`src/rtl/sd_block_read_ctrl_if.sv`:
```
// Request, status, SPI data and FIFO-side signals of the SD single-block reader.
interface sd_block_read_ctrl_if;
    logic        init_done;
    logic        rd_req;
    logic [31:0] rd_addr;
    logic        MISO;
    logic        MOSI;
    logic        busy;
    logic [7:0]  fifo_data_in;
    logic        fifo_push;
    logic        fifo_full;
    logic        done;
    logic        error;
    logic [2:0]  err_code;
    logic [7:0]  r1_status;

    modport master (
        output init_done, rd_req, rd_addr, MISO, fifo_full,
        input  MOSI, busy, fifo_data_in, fifo_push, done, error, err_code, r1_status
    );

    modport slave (
        input  init_done, rd_req, rd_addr, MISO, fifo_full,
        output MOSI, busy, fifo_data_in, fifo_push, done, error, err_code, r1_status
    );
endinterface

```
`src/rtl/sd_block_read_ctrl.sv`:
```
// SPI-mode CMD17 single-block read sequencer: frames the command, checks R1, hunts the
// 0xFE start token, deserialises the block into FIFO pushes and reports done or error.
module sd_block_read_ctrl #(
    parameter int BLOCK_BYTES   = 512,
    parameter int ADDR_SHIFT    = 0,
    parameter int R1_TIMEOUT    = 80,
    parameter int TOKEN_TIMEOUT = 4096,
    parameter int GAP_BITS      = 8
) (
    input logic                 SCLK,
    input logic                 reset_PB_down,
    sd_block_read_ctrl_if.slave bus
);

    typedef enum logic [3:0] {
        IDLE, SEND_CMD, WAIT_R1, GET_R1, WAIT_TOKEN, GET_DATA, SKIP_CRC, GAP, FIN
    } state_t;

    localparam int WAIT_MAX = (TOKEN_TIMEOUT > R1_TIMEOUT) ? TOKEN_TIMEOUT : R1_TIMEOUT;
    localparam int CNT_MAX  = (WAIT_MAX > GAP_BITS) ? WAIT_MAX : GAP_BITS;
    localparam int CNT_W    = $clog2(CNT_MAX + 64);
    localparam int BYTE_W   = $clog2(BLOCK_BYTES + 1);

    localparam logic [CNT_W-1:0]  CMD_LAST   = CNT_W'(47);
    localparam logic [CNT_W-1:0]  R1_LAST    = CNT_W'(R1_TIMEOUT - 1);
    localparam logic [CNT_W-1:0]  TOKEN_LAST = CNT_W'(TOKEN_TIMEOUT - 1);
    localparam logic [CNT_W-1:0]  CRC_LAST   = CNT_W'(15);
    localparam logic [CNT_W-1:0]  GAP_LAST   = CNT_W'(GAP_BITS - 1);
    localparam logic [BYTE_W-1:0] BYTE_LAST  = BYTE_W'(BLOCK_BYTES - 1);

    state_t              state_q, state_d;
    logic [47:0]         frame_q, frame_d;
    logic [CNT_W-1:0]    cnt_q, cnt_d;
    logic [7:0]          shift_q, shift_d;
    logic [2:0]          bit_cnt_q, bit_cnt_d;
    logic [BYTE_W-1:0]   byte_cnt_q, byte_cnt_d;
    logic                overrun_q, overrun_d;
    logic [7:0]          data_q, data_d;
    logic                push_q, push_d;
    logic                done_q, done_d;
    logic                error_q, error_d;
    logic [2:0]          err_q, err_d;
    logic [7:0]          r1_q, r1_d;
    logic [7:0]          sample;
    logic [31:0]         addr_shifted;

    // One shift register serves as R1 assembler, token window and data byte in turn.
    assign sample       = {shift_q[6:0], bus.MISO};
    assign addr_shifted = bus.rd_addr << ADDR_SHIFT;

    assign bus.MOSI         = (state_q == SEND_CMD) ? frame_q[47] : 1'b1;
    assign bus.busy         = (state_q != IDLE);
    assign bus.fifo_data_in = data_q;
    assign bus.fifo_push    = push_q;
    assign bus.done         = done_q;
    assign bus.error        = error_q;
    assign bus.err_code     = err_q;
    assign bus.r1_status    = r1_q;

    always_ff @(posedge SCLK or posedge reset_PB_down) begin
        if (reset_PB_down) begin
            state_q    <= IDLE;
            frame_q    <= '0;
            cnt_q      <= '0;
            shift_q    <= '0;
            bit_cnt_q  <= '0;
            byte_cnt_q <= '0;
            overrun_q  <= 1'b0;
            data_q     <= '0;
            push_q     <= 1'b0;
            done_q     <= 1'b0;
            error_q    <= 1'b0;
            err_q      <= '0;
            r1_q       <= '0;
        end else begin
            state_q    <= state_d;
            frame_q    <= frame_d;
            cnt_q      <= cnt_d;
            shift_q    <= shift_d;
            bit_cnt_q  <= bit_cnt_d;
            byte_cnt_q <= byte_cnt_d;
            overrun_q  <= overrun_d;
            data_q     <= data_d;
            push_q     <= push_d;
            done_q     <= done_d;
            error_q    <= error_d;
            err_q      <= err_d;
            r1_q       <= r1_d;
        end
    end

    always_comb begin
        state_d    = state_q;
        frame_d    = frame_q;
        cnt_d      = cnt_q;
        shift_d    = shift_q;
        bit_cnt_d  = bit_cnt_q;
        byte_cnt_d = byte_cnt_q;
        overrun_d  = overrun_q;
        data_d     = data_q;
        push_d     = 1'b0;
        done_d     = 1'b0;
        error_d    = 1'b0;
        err_d      = err_q;
        r1_d       = r1_q;
        unique case (state_q)
            IDLE: begin
                if (bus.rd_req && bus.init_done) begin
                    frame_d   = {8'h51, addr_shifted, 8'hFF};
                    err_d     = 3'd0;
                    overrun_d = 1'b0;
                    cnt_d     = '0;
                    state_d   = SEND_CMD;
                end
            end
            SEND_CMD: begin
                frame_d = {frame_q[46:0], 1'b1};
                cnt_d   = cnt_q + CNT_W'(1);
                if (cnt_q == CMD_LAST) begin
                    cnt_d   = '0;
                    state_d = WAIT_R1;
                end
            end
            WAIT_R1: begin
                cnt_d = cnt_q + CNT_W'(1);
                if (!bus.MISO) begin
                    shift_d   = 8'h00;
                    bit_cnt_d = 3'd1;
                    state_d   = GET_R1;
                end else if (cnt_q == R1_LAST) begin
                    err_d   = 3'd1;
                    cnt_d   = '0;
                    state_d = GAP;
                end
            end
            GET_R1: begin
                shift_d   = sample;
                bit_cnt_d = bit_cnt_q + 3'd1;
                if (bit_cnt_q == 3'd7) begin
                    r1_d    = sample;
                    cnt_d   = '0;
                    shift_d = 8'h00;
                    if (sample == 8'h00) begin
                        state_d = WAIT_TOKEN;
                    end else begin
                        err_d   = 3'd2;
                        state_d = GAP;
                    end
                end
            end
            WAIT_TOKEN: begin
                shift_d = sample;
                cnt_d   = cnt_q + CNT_W'(1);
                if (sample == 8'hFE) begin
                    bit_cnt_d  = '0;
                    byte_cnt_d = '0;
                    state_d    = GET_DATA;
                end else if (cnt_q == TOKEN_LAST) begin
                    err_d   = 3'd3;
                    cnt_d   = '0;
                    state_d = GAP;
                end
            end
            GET_DATA: begin
                shift_d   = sample;
                bit_cnt_d = bit_cnt_q + 3'd1;
                if (bit_cnt_q == 3'd7) begin
                    // SCLK cannot be held, so a full FIFO costs the byte rather than stalling.
                    if (bus.fifo_full) begin
                        overrun_d = 1'b1;
                    end else begin
                        data_d = sample;
                        push_d = 1'b1;
                    end
                    byte_cnt_d = byte_cnt_q + BYTE_W'(1);
                    if (byte_cnt_q == BYTE_LAST) begin
                        cnt_d   = '0;
                        state_d = SKIP_CRC;
                    end
                end
            end
            SKIP_CRC: begin
                cnt_d = cnt_q + CNT_W'(1);
                if (cnt_q == CRC_LAST) begin
                    cnt_d   = '0;
                    state_d = GAP;
                end
            end
            GAP: begin
                cnt_d = cnt_q + CNT_W'(1);
                if (cnt_q == GAP_LAST) begin
                    cnt_d   = '0;
                    state_d = FIN;
                end
            end
            FIN: begin
                if (err_q != 3'd0 || overrun_q) begin
                    error_d = 1'b1;
                    if (err_q == 3'd0) err_d = 3'd4;
                end else begin
                    done_d = 1'b1;
                end
                state_d = IDLE;
            end
            default: state_d = IDLE;
        endcase
    end

endmodule

```
`src/flat_wrapper.sv`:
```
// flat-port wrapper written by rule: the top's interface ports become plain ports
module sd_block_read_ctrl_flat 
#(
    parameter int BLOCK_BYTES   = 512,
    parameter int ADDR_SHIFT    = 0,
    parameter int R1_TIMEOUT    = 80,
    parameter int TOKEN_TIMEOUT = 4096,
    parameter int GAP_BITS      = 8
)
  (SCLK, reset_PB_down, bus_init_done, bus_rd_req, bus_rd_addr, bus_MISO, bus_fifo_full, bus_MOSI, bus_busy, bus_fifo_data_in, bus_fifo_push, bus_done, bus_error, bus_err_code, bus_r1_status);
  sd_block_read_ctrl_if bus_i ();
  input logic SCLK;
  input logic reset_PB_down;
  input wire logic [$bits(bus_i.init_done)-1:0] bus_init_done;
  input wire logic [$bits(bus_i.rd_req)-1:0] bus_rd_req;
  input wire logic [$bits(bus_i.rd_addr)-1:0] bus_rd_addr;
  input wire logic [$bits(bus_i.MISO)-1:0] bus_MISO;
  input wire logic [$bits(bus_i.fifo_full)-1:0] bus_fifo_full;
  output wire logic [$bits(bus_i.MOSI)-1:0] bus_MOSI;
  output wire logic [$bits(bus_i.busy)-1:0] bus_busy;
  output wire logic [$bits(bus_i.fifo_data_in)-1:0] bus_fifo_data_in;
  output wire logic [$bits(bus_i.fifo_push)-1:0] bus_fifo_push;
  output wire logic [$bits(bus_i.done)-1:0] bus_done;
  output wire logic [$bits(bus_i.error)-1:0] bus_error;
  output wire logic [$bits(bus_i.err_code)-1:0] bus_err_code;
  output wire logic [$bits(bus_i.r1_status)-1:0] bus_r1_status;
  assign bus_i.init_done = bus_init_done;
  assign bus_i.rd_req = bus_rd_req;
  assign bus_i.rd_addr = bus_rd_addr;
  assign bus_i.MISO = bus_MISO;
  assign bus_i.fifo_full = bus_fifo_full;
  assign bus_MOSI = bus_i.MOSI;
  assign bus_busy = bus_i.busy;
  assign bus_fifo_data_in = bus_i.fifo_data_in;
  assign bus_fifo_push = bus_i.fifo_push;
  assign bus_done = bus_i.done;
  assign bus_error = bus_i.error;
  assign bus_err_code = bus_i.err_code;
  assign bus_r1_status = bus_i.r1_status;
  sd_block_read_ctrl #(.BLOCK_BYTES(BLOCK_BYTES), .ADDR_SHIFT(ADDR_SHIFT), .R1_TIMEOUT(R1_TIMEOUT), .TOKEN_TIMEOUT(TOKEN_TIMEOUT), .GAP_BITS(GAP_BITS)) u_core (.SCLK(SCLK), .reset_PB_down(reset_PB_down), .bus(bus_i));
endmodule
```
`config.mk`:
```
export PLATFORM = ihp-sg13g2
export DESIGN_NAME = sd_block_read_ctrl_flat
export DESIGN_NICKNAME = d
export VERILOG_FILES = /design/src/rtl/sd_block_read_ctrl_if.sv /design/src/rtl/sd_block_read_ctrl.sv /design/src/flat_wrapper.sv
export SDC_FILE = /design/constraint.sdc
export NUM_CORES = 1
export LEC_CHECK = 0
export ABC_AREA = 1
export BUFFER_PORTS_ARGS = -buffer_cell sg13g2_buf_4
export CORE_UTILIZATION = 55
export DETAILED_ROUTE_END_ITERATION = 16
export PLACE_DENSITY = 0.78
export SYNTH_ARGS = -nofsm -noshare
export SYNTH_HDL_FRONTEND = slang
export SYNTH_SLANG_ARGS = --single-unit
```
`constraint.sdc`:
```
create_clock -name SCLK -period 2.4 [get_ports SCLK]
set_input_delay 0.12 -clock SCLK [delete_from_list [all_inputs] [get_ports SCLK]]
set_output_delay 0.12 -clock SCLK [all_outputs]
set_load 0.01 [all_outputs]
```
# After elaboration in Yosys (flattened, before gate mapping)
# Index checks and enable logic that the tools add are counted.
# word_totals
register_bits	108
latchBits	0
ramBits	0
mem_bits_ro	0
input_bits	38
wordCells	136
mem_count	0
# classes
n_addsub	3
n_mul	0
div	0
n_lt_le_gt_ge	0
eq_ne	35
shift	0
muxes	58
n_bitwise	1
n_reduce_logical	26
# op_table
cell	count
$mux 13	11
$pmux 13 s8	1
$pmux 48 s2	1
$mux 48	1
$mux 4	11
$mux 3	11
$pmux 4 s8	1
$ne 2x1->1 const B	11
$pmux 7 s3	1
$mux 10	2
$pmux 10 s2	1
$eq 4x3->1 const B	4
$pmux 3 s5	1
$mux 7	2
$add 13x1->13 const B	1
$eq 13x12->1 const B	1
$eq 13x3->1 const B	1
$eq 13x4->1 const B	1
$eq 13x6->1 const B	1
$eq 13x7->1 const B	1
$ne 2x2->1 const B	6
$mux 1	11
$add 10x1->10 const B	1
$eq 10x9->1 const B	1
other kinds (29)	39

# Logic depth before layout (Yosys ltp)
# Gate-level depths: netlist of the first run.
# logic_depth
ltp_word	4
depth_mapped	15
depth_no_buf	15

# Worst setup path after synthesis of the first run
# OpenSTA, ideal clock, no wires.
# synth_timing
path_kind	register to register
from	reg u_core.byte_cnt_q[0]
to	reg u_core.cnt_q[5]
arrival_time_ps	1238
required_ps	2272
setup_slack_ps	1034
path_stages_with_launch	14
n_path_buf	1
cell_sequence	dfrbpq_1 nand2_1 inv_1 nand2_2 nor2b_2 nand2_2 nor2_1 nand2_1 inv_1 a21oi_1 nor3_2 buf_8 nand2_1 a22oi_1
# synth_between
elab_chain_len	3
# synth_rtl
element	line_no	source
start, declared	sd_block_read_ctrl.sv:36	logic [BYTE_W-1:0] byte_cnt_q, byte_cnt_d;
start signal, assigned	sd_block_read_ctrl.sv:81	byte_cnt_q <= byte_cnt_d;
$eq 10x9->1	sd_block_read_ctrl.sv:176	if (byte_cnt_q == BYTE_LAST) begin
$ne 2x1->1 (no source line)	n/a	
$reduce_and 5->1 (no source line)	n/a	
end signal, assigned	sd_block_read_ctrl.sv:78	cnt_q <= cnt_d;
end, declared	sd_block_read_ctrl.sv:33	logic [CNT_W-1:0] cnt_q, cnt_d;
# No other way between the ends.
# A chain may end at the register's enable or synchronous reset.

# Worst setup path in the final report of the first run
# layout_timing
from	reg u_core.state_q[0]
to	reg u_core.frame_q[19]
# layout_between
elab_chain_len	3
# layout_rtl
element	line_no	source
start, declared	sd_block_read_ctrl.sv:31	state_t state_q, state_d;
start signal, assigned	sd_block_read_ctrl.sv:76	state_q <= state_d;
$eq 4x1->1 or $logic_not 4->1 (tied branches)	sd_block_read_ctrl.sv:106	unique case (state_q)
$reduce_bool 2->1 (no source line) or $ne 2x1->1 (tied branches)	n/a	
$reduce_and 2->1 (no source line)	n/a	
end signal, assigned	sd_block_read_ctrl.sv:77	frame_q <= frame_d;
end, declared	sd_block_read_ctrl.sv:32	logic [47:0] frame_q, frame_d;
# Several ways; a longest one is shown, not always the timed one.

==> results of run 1 <==
==> per-layer routing <==
metal   GRT usage [%]  vias up  part of all wire, %
Metal5              0        -                    0
Metal2          21.16     2049                   54
Metal1              -     2320                    -
Metal3          12.99       88                   43
Metal4         0.1643        0                  2.3
==> metrics by stage <==
stage / setup WS (ps) / hold slack, ps / total power [mW] / instance area [µm²]
floorplan: 216.9 / 175.9 / 5.020 / 9429
global placement: 726.4 / 262.8 / 5.540 / 10480
detailed placement: 666.4 / 261.6 / 5.640 / 10480
CTS: 650.2 / 2.197 / 6.599 / 10970
global route: 441.6 / 8.124 / 6.987 / 10990
finish: 659.2 / 20.35 / 6.591 / 10990
==> synth_stat cells, drive strengths merged <==
master,n
nand3,22
xnor2,1
buf,25
nor4,3
and2,1
a21oi,34
nor2,31
nor2b,4
inv,74
dfrbpq,108
nand2b,41
mux2,1
nand3b,2
o21ai,103
a21o,4
a22oi,14
nand4,8
nand2,111
and3,1
nor3,20
==> cell families (layout without fill, tap and decap cells) <==
group | count (synthesis) | in the layout
muxes | 1 | 1
DFF | 108 | 108
and+or+nand+nor | 244 | 244
AOI/OAI and AO/OA | 155 | 155
xor gates and xnor gates | 1 | 1
buffers and inverters | 99 | 212
==> critical path, stage by stage, from the launching register on <==
cell and delay [ps]:
dfrbpq_1 190, buf_1 190, inv_1 140, nor3_2 260, buf_1 230, buf_1 200, buf_1 180, nand2b_1 90
o21ai_1 60, o21ai_1 70
==> cells in the final DEF, fill, tap and decap left out, drive strengths merged <==
master	Yosys	layout
dlygate4sd3	0	6
nand3b	2	2
nand2b	41	41
nand2	111	111
o21ai	103	103
mux2	1	1
nor4	3	3
xnor2	1	1
dfrbpq	108	108
nand4	8	8
and3	1	1
nor2	31	31
buf	25	128
a21o	4	4
and2	1	1
a21oi	34	34
nor3	20	20
nor2b	4	4
inv	74	78
a22oi	14	14
nand3	22	22
==> cell type report <==
cell class	instances	area share, %
Sequential cell	108	48.15
Timing Repair Buffer	117	12.25
Clock buffer	17	3.567
Clock inverter	4	0.1982
Inverter	74	3.666
Multi-Input combinational cell	401	32.17
==> worst max-delay path by stage <==
stage                     depth (start not counted)                  end  slack, ps              start
after floorplan                                   1  u_core.bit_cnt_q[0]        220      reset_PB_down
after global placement                            9   u_core.frame_q[28]        730  u_core.state_q[3]
after detailed placement                          9   u_core.frame_q[30]        670  u_core.state_q[1]
after CTS                                         9   u_core.frame_q[30]        650  u_core.state_q[1]
after global routing                              9   u_core.frame_q[30]        440  u_core.state_q[3]
final                                             9   u_core.frame_q[19]        660  u_core.state_q[0]
==> what timing repair did <==
item,4_1_cts,5_1_grt
hold buffers,5,1
endpoints found under the hold margin,5,1
setup buffers,0,0
==> registers in the layout, summed over array words and instances (netlist names) <==
register,flops
u_core.overrun_q,1
u_core.bus.error,1
u_core.state_q,4
u_core.shift_q,7
u_core.bus.r1_status,8
u_core.frame_q,48
u_core.bus.done,1
u_core.bus.err_code,3
u_core.bus.fifo_push,1
u_core.cnt_q,13
u_core.byte_cnt_q,10
u_core.bus.fifo_data_in,8
u_core.bit_cnt_q,3
==> power groups by stage <==
| stage | logic [mW] | registers, mW | clock network, mW |
|---|---|---|---|
| floorplan | 1.52 | 3.50 | 0 |
| global route | 2.41 | 3.55 | 1.02 |
| detailed placement | 2.09 | 3.55 | 0 |
| global placement | 2.02 | 3.52 | 0 |
| CTS | 2.12 | 3.52 | 0.958 |
| finish | 2.13 | 3.52 | 0.941 |
==> results.toml, run 1 <==
[place]
place.gp.congestion = 0.5010
dp.cells = 694
hpwl_mm = 12.84
port_buffers = 61

[final_layout]
fin_cells = 721
seq_area_um2 = 5291
num-fill-cells = 817
syn_to_final_growth_pct = 16.53
final_nets = 757
antenna_cells = 0
fin_util_pct = 65.48
drive_gt1_share_pct = 12.76
multi_input_area_um2 = 3534

[power_and_ir_drop]
switchingPower_mw = 1.958
pwr-share-seq_pct = 53.4
power.density_nw_per_um2 = 599.9
p_comb_share_pct = 32.3
sw_frac_of_total_pct = 29.71
power.leakage_nw = 430.8
ir_drop_v = 0.006706
clockPowerShare_pct = 14.3
power.internal_mw = 4.633

[worst_setup_path]
worst_r2r_endpoint = "u_core.frame_q[19]"
r2r-start = "u_core.state_q[0]"
cp-start-kind = "flop"
end_kind = "flop"
ff2ff_path_depth = 9
rrSetupSlack_ps = 660
path_class = "flop to flop"
crit_fanout = 8
cp.required_ps = 2620
cp.arrival_ps = 1960

[synthesis]
syn_area_um2 = 9429
yosys.area_share.simple_pct = 21.80
yosys-top-cells-area = "dfrbpq_1, o21ai_1, nand2_1"
syn-mean-instance-area_um2 = 15.51
synth_warnings = 1
synthCells = 608
synth_comb_area_leader = "simple AND/OR/NAND/NOR gates"
yosysTopAreaCell = "dfrbpq_1"
synth-seq-area-share_pct = 56.11
synth_compound_area_share_pct = 15.33
synth-xor-area-share_pct = 0.1539
synth_seq_cells = 108
synthDistinctLibCells = 26
synthMuxAreaShare_pct = 0.1924
yosys.area.top_type_share_pct = 56.11
synth_nets = 646

[clocking]
htree_levels = 4
clkLatencyLatePin_ps = 340
clk_pin_slew_ps = 40
ctsResizeCount = 0
cts_max_path_buffers = 2
numClockSinks = 108
cts_tree = "done"
cts-root-buf = "buf_4"
cts_buffers = 17

[drt]
drt-total-wl_mm = 16.74
via_per_inst = 6.182
antenna_left = 0
vias = 4457
wl_metal4_um = 387
wire_per_inst_um = 23.22
drtIter0Drc = 246
firstDrtPassIters = 4
drc = 0
metal3_length_mm = 7.274
wl_metal2_mm = 9.078

[timing]
tightest_slew_ps = 313.4
skew_ps = 3.859
rsz0062_at_grt = "no"
finalSetupTns_ps = 0
final_max_slew_viol_count = 0
relSlewSlack_pct = 87.50
finalCritPeriodShare_pct = 72.53
setup_violations = 0
fmax_mhz = 574.4
finalHoldViolations = 0
fanout_violations = 1
finalCriticalPeriod_ps = 1741

[global_routing]
grt_pass1_wl_mm = 27.42
track_usage_pct = 8.337
overflow = 0
grt_max_degree = 17
grt_pass1_vias = 4527
grt_antenna_before_repair = 0

[outcome]
status = "finished, violations left"
violations = "max-fanout violations"

[die]
nWellTaps = 0
die-area_um2 = 27530
ios = 62
die_h_um = 165.9
rows = 34
die_w_um = 165.9
start_util_pct = 56.20
core_region_area_um2 = 16780

[min_path]
holdPathStages = 3
hold_start = "bus_rd_addr[20]"
hold_class = "input pin to flop"
hold_end = "u_core.frame_q[28]"

[job]
drv_cap = 0
(Power assumes the default switching activity.)
==> inputs of run 2 (changes only) <==
- clock period: 2.4 -> 1.7 ns (I/O delays scaled with it)
==> run 2 against run 1 <==
The flow still finishes with violations (max-fanout violations); final cell count up 5.3%; sequential share of layout area shrank 2.3 points; clock power grew 40%; non-clock buffer count is 38 higher.
==> results.toml, run 2 (synthesized netlist as in run 1, its figures left out) <==
[clocking]
cts_tree = "done"
cts-root-buf = "buf_4"
htree_levels = 4
cts_max_path_buffers = 2
clk_pin_slew_ps = 40
clkLatencyLatePin_ps = 330
cts_buffers = 17
numClockSinks = 108

[place]
hpwl_mm = 13.15
dp.cells = 706
place.gp.congestion = 0.4956
port_buffers = 61

[final_layout]
fin_cells = 759
syn_to_final_growth_pct = 22.34
largest_register_ffs = 48
antenna_cells = 0
drive_gt1_share_pct = 14.10
final_common_cell = "dfrbpq_1"
largestRegisters = "u_core.frame_q x48, u_core.cnt_q x13, u_core.byte_cnt_q x10"
final_nets = 795
regMostFlops = "u_core.frame_q"
fin_util_pct = 68.75
final_cell_mix = "dfrbpq_1, nand2_1, o21ai_1"

[drt]
wire_per_inst_um = 23.01
drtIter0Drc = 264
antenna_left = 0
vias = 4551
firstDrtPassIters = 6
drc = 0
drt-total-wl_mm = 17.46
wl_metal4_um = 402
wl_metal2_mm = 9.716
metal3_length_mm = 7.345
highest_layer = "Metal4"
via_per_inst = 5.996

[power_and_ir_drop]
power.leakage_nw = 405.4
ir_drop_v = 0.01008
total_power_mw = 9.457
power.density_nw_per_um2 = 819.8

[worst_setup_path]
cp_cell_sequence = "nand2_1 > inv_1 > nand2_2 > nor2b_2 > nand2_2 > nor2_1 > nand2_1 > inv_1 > a21oi_2 > nor3_2 > buf_2 > a21oi_1 > a21oi_1"
slowest_stage = "dfrbpq_1"
cp.required_ps = 1900
end_kind = "flop"
crit_fanout = 7
cp-start-kind = "flop"
path_class = "flop to flop"
ff2ff_path_depth = 13
cp_slowest_stage_delay_ps = 210
rrSetupSlack_ps = 130
cp.arrival_ps = 1770

[die]
nWellTaps = 0
rows = 34
ios = 62
core_region_area_um2 = 16780
die_w_um = 165.9
start_util_pct = 56.20
die_h_um = 165.9
die-area_um2 = 27530

[job]
drv_cap = 0

[min_path]
holdPathStages = 3
hold_class = "input pin to flop"

[global_routing]
track_usage_pct = 8.722
grt_pass1_vias = 4684
grt_pass1_wl_mm = 28.79
grt_max_degree = 17
grt_antenna_before_repair = 0
overflow = 0

[timing]
finalSetupTns_ps = 0
finalCriticalPeriod_ps = 1566
finalHoldViolations = 0
finalCritPeriodShare_pct = 92.10
rsz0062_at_grt = "no"
final_max_slew_viol_count = 0
tightest_slew_ps = 341.4
setup_violations = 0
relSlewSlack_pct = 86.38
skew_ps = 3.806
fmax_mhz = 638.7
fanout_violations = 1

[outcome]
violations = "max-fanout violations"
status = "finished, violations left"
## run 2: changes by cell type in the layout (fill, tap and decap cells not counted), moves of 2 or more
cell           before  now
dlygate4sd3_1       6   30
nor3_2              5    7
buf_1              50   54
nor3_1             15   13
buf_2               0    8
buf_4              62   64
## run 2: path summary, 6_finish.rpt
path,start,end
min in group asynchronous,reset_PB_down,u_core.bus.fifo_data_in[7]
worst min register to register,u_core.frame_q[28],u_core.frame_q[28]
worst max register to register,u_core.byte_cnt_q[0],u_core.cnt_q[4]
max in group asynchronous,reset_PB_down,u_core.cnt_q[7]
worst min-delay path,bus_rd_addr[28],u_core.frame_q[36]
worst max-delay path,u_core.byte_cnt_q[0],u_core.cnt_q[4]
## run 2: worst max-delay path: cells and delay by family (launching register included)
| kind | cells | cell delay, ps |
|---|---|---|
| buffers and inverters | 3 | 310 |
| AO/OA/AOI/OAI | 3 | 260 |
| flip-flops | 1 | 210 |
| AND/OR/NAND/NOR | 7 | 650 |
## run 2: per-layer routing
metal	vias to the layer above	GRT usage, %
Metal4	0	0
Metal3	92	13.05
Metal2	2069	23.02
Metal1	2390	-
Metal5	-	0
## run 2: timing repair
item                                    in CTS  in global routing
setup buffers                                0                  2
hold buffers                                29                  1
endpoints found under the setup margin       0                 18
resized for setup                            0                  8
hold endpoints to repair                    29                  1
## run 2: where the power goes
group          internal [mW]  switching [mW]
Clock                  0.717           0.603
Combinational           1.24            1.91
Sequential              4.67           0.314
Total                   6.63            2.83
## run 2: per-stage QoR
| stage | setup slack (ps) | hold WS [ps] | area [µm²] |
|---|---|---|---|
| CTS | 42.79 | 2.675 | 11470 |
| finish | 134.4 | 6.309 | 11540 |
| global placement | 154.1 | 231.8 | 10580 |
| floorplan | 333.5 | 140.9 | 9431 |
| detailed placement | 45.44 | 230.1 | 10580 |
| global route | 0.9950 | 0.7144 | 11540 |
## run 2: area by class of cell
cell class                      instances  area [µm²]
Sequential cell                       108        5291
Fill cell                             789        5244
Multi-Input combinational cell        401        3558
Timing Repair Buffer                  155        1869
Inverter                               74       404.6
Clock buffer                           17       391.9
Clock inverter                          4       21.77
==> inputs of run 3 (changes only) <==
- CORE_UTILIZATION: 55 -> 42
- PLACE_DENSITY: 0.78 -> default
==> run 3 against run 2 <==
The flow still finishes with violations (max-fanout violations); sequential share of layout area rose by 0.30 points; global-route usage down 1.8 points; cell area down 0.64%; worst hold slack gained 16 ps; sequential cell count is the same; sequential power hardly changed; first-iteration DRC count fell by 13%; total power increased by 7.9%; fmax increased by 1.4%; critical path type unchanged; largest cell class unchanged; largest power group unchanged; highest routed layer unchanged.
==> results.toml, run 3 (synthesized netlist as in run 1, its figures left out) <==
[power_and_ir_drop]
power.internal_mw = 7.311
sw_frac_of_total_pct = 28.34
total_power_mw = 10.20
power.leakage_nw = 731.3
p_comb_share_pct = 30.4
power.density_nw_per_um2 = 890.3
clockPowerShare_pct = 20.9
switchingPower_mw = 2.892
ir_drop_v = 0.02069
pwr-share-seq_pct = 48.7

[drt]
drt-total-wl_mm = 17.02
wire_per_inst_um = 23.19
vias = 4416
via_per_inst = 6.016
drtIter0Drc = 231
antenna_left = 0
firstDrtPassIters = 4
drc = 0

[min_path]
hold_class = "input pin to flop"

[timing]
fmax_mhz = 647.4
fanout_violations = 1
tightest_slew_ps = 303.2
rsz0062_at_grt = "yes"
finalCritPeriodShare_pct = 90.86
fin_ws_ps = 155.3
skew_ps = 4.966
finalCriticalPeriod_ps = 1545
setup_violations = 0
final_max_slew_viol_count = 0
finalHoldViolations = 0
relSlewSlack_pct = 87.91

[final_layout]
drive_gt1_share_pct = 14.31
regMostFlops = "u_core.frame_q"
final_cell_mix = "dfrbpq_1, nand2_1, o21ai_1"
fin_cells = 734
final_nets = 770
largestRegisters = "u_core.frame_q x48, u_core.cnt_q x13, u_core.byte_cnt_q x10"
largest_register_ffs = 48
syn_to_final_growth_pct = 21.55
antenna_cells = 0
final_common_cell = "dfrbpq_1"
num-fill-cells = 1241

[die]
core_region_area_um2 = 22010
start_util_pct = 42.85
die_w_um = 184.8
die_h_um = 184.8
die-area_um2 = 34160
ios = 62
rows = 39
nWellTaps = 0

[worst_setup_path]
cp.depth = 9
path_class = "flop to flop"
cp_top_family = "simple AND/OR/NAND/NOR gates"
rrSetupSlack_ps = 160
cp.required_ps = 1860
critPathBufInv = 3
crit_fanout = 8
slowest_stage = "dfrbpq_1"
ff2ff_path_depth = 9
cp-start-kind = "flop"
r2r-start = "u_core.state_q[1]"
cp.arrival_ps = 1710
end_kind = "flop"
cp-startpoint = "u_core.state_q[1]"
crit_end = "u_core.frame_q[38]"
cp_slowest_stage_delay_ps = 250
worst_r2r_endpoint = "u_core.frame_q[38]"
cp_cell_sequence = "nor2_1 > nand2_1 > a21oi_2 > nand3b_1 > buf_2 > buf_2 > buf_1 > nand2_1 > o21ai_1"

[global_routing]
grt_antenna_before_repair = 0
overflow = 0
grt_pass1_vias = 4546
track_usage_pct = 6.922
grt_max_degree = 17
grt_pass1_wl_mm = 27.80

[clocking]
cts_max_path_buffers = 2
clkLatencyLatePin_ps = 300
clk_pin_slew_ps = 30
cts-root-buf = "buf_8"
htree_levels = 4
numClockSinks = 108
cts_buffers = 17
cts_tree = "done"

[outcome]
status = "finished, violations left"
violations = "max-fanout violations"

[place]
place.gp.congestion = 0.4797
port_buffers = 61
dp.cells = 708
hpwl_mm = 13.38
pre_cts_ws_ps = 73.56

[job]
drv_cap = 0
==> run 3: cell types whose count changed in the layout (fill, tap and decap cells not counted), moves of 3 or more <==
cell / change
buf_1: +3
buf_8: -15
dlygate4sd3_1: -26
buf_16: +16
buf_4: -3
==> run 3: final cells by class <==
class / instances / area [µm²] / area share (%)
Multi-Input combinational cell: 401 / 3558 / 31.04
Sequential cell: 108 / 5291 / 46.16
Inverter: 74 / 404.6 / 3.530
Clock inverter: 4 / 21.77 / 0.1900
Clock buffer: 17 / 749.3 / 6.538
Timing Repair Buffer: 130 / 1437 / 12.54
==> run 3: per-layer routing <==
layer	routed length, µm	vias to the layer above	global-route usage [%]
Metal1	-	2334	-
Metal4	255	0	0
Metal5	0	-	0
Metal3	7428	74	10.54
Metal2	9337	2008	17.93
==> run 3: stage by stage <==
stage	instance area [µm²]	TNS [ps]	utilization [%]	hold WS, ps
6_report	11460	0	52.08	22.18
5_1_grt	11460	-33.62	52.08	6.687
4_1_cts	11420	0	51.91	2.371
3_5_place_dp	10590	0	48.11	239.8
3_3_place_gp	10580	0	48.07	237.3
2_1_floorplan	9431	0	-	140.9
==> run 3: timing repair <==
item / 4_1_cts / 5_1_grt
hold buffers: 4 / 0
hold endpoints to repair: 4 / 0
setup endpoints to repair: 0 / 23
resized for setup: 0 / 8
setup buffers: 0 / 1
==> run 3: worst min path at each step <==
stage | cells after the start | slack [ps] | endpoint | from
after floorplan | 1 | 140 | u_core.bus.fifo_push | bus_fifo_full
after global placement | 2 | 240 | u_core.bus.fifo_push | bus_fifo_full
after detailed placement | 2 | 240 | u_core.bus.fifo_push | bus_fifo_full
after CTS | 3 | 2 | u_core.frame_q[32] | bus_rd_addr[24]
after global routing | 3 | 7 | u_core.frame_q[36] | bus_rd_addr[28]
final | 3 | 20 | u_core.frame_q[19] | bus_rd_addr[11]
==> run 3: power by group through the flow <==
stage               Clock, mW  Sequential, mW  Combinational [mW]
floorplan                   0            4.94                2.14
global route             2.26            5.03                3.50
global placement            0            4.99                2.93
detailed placement          0            5.00                3.04
finish                   2.13            4.97                3.10
CTS                      2.17            4.97                3.06
==> run 3: tightest hold or removal path, cell delays in order <==
cell and delay (ps):
buf_4 60, o21ai_1 90, o21ai_1 50
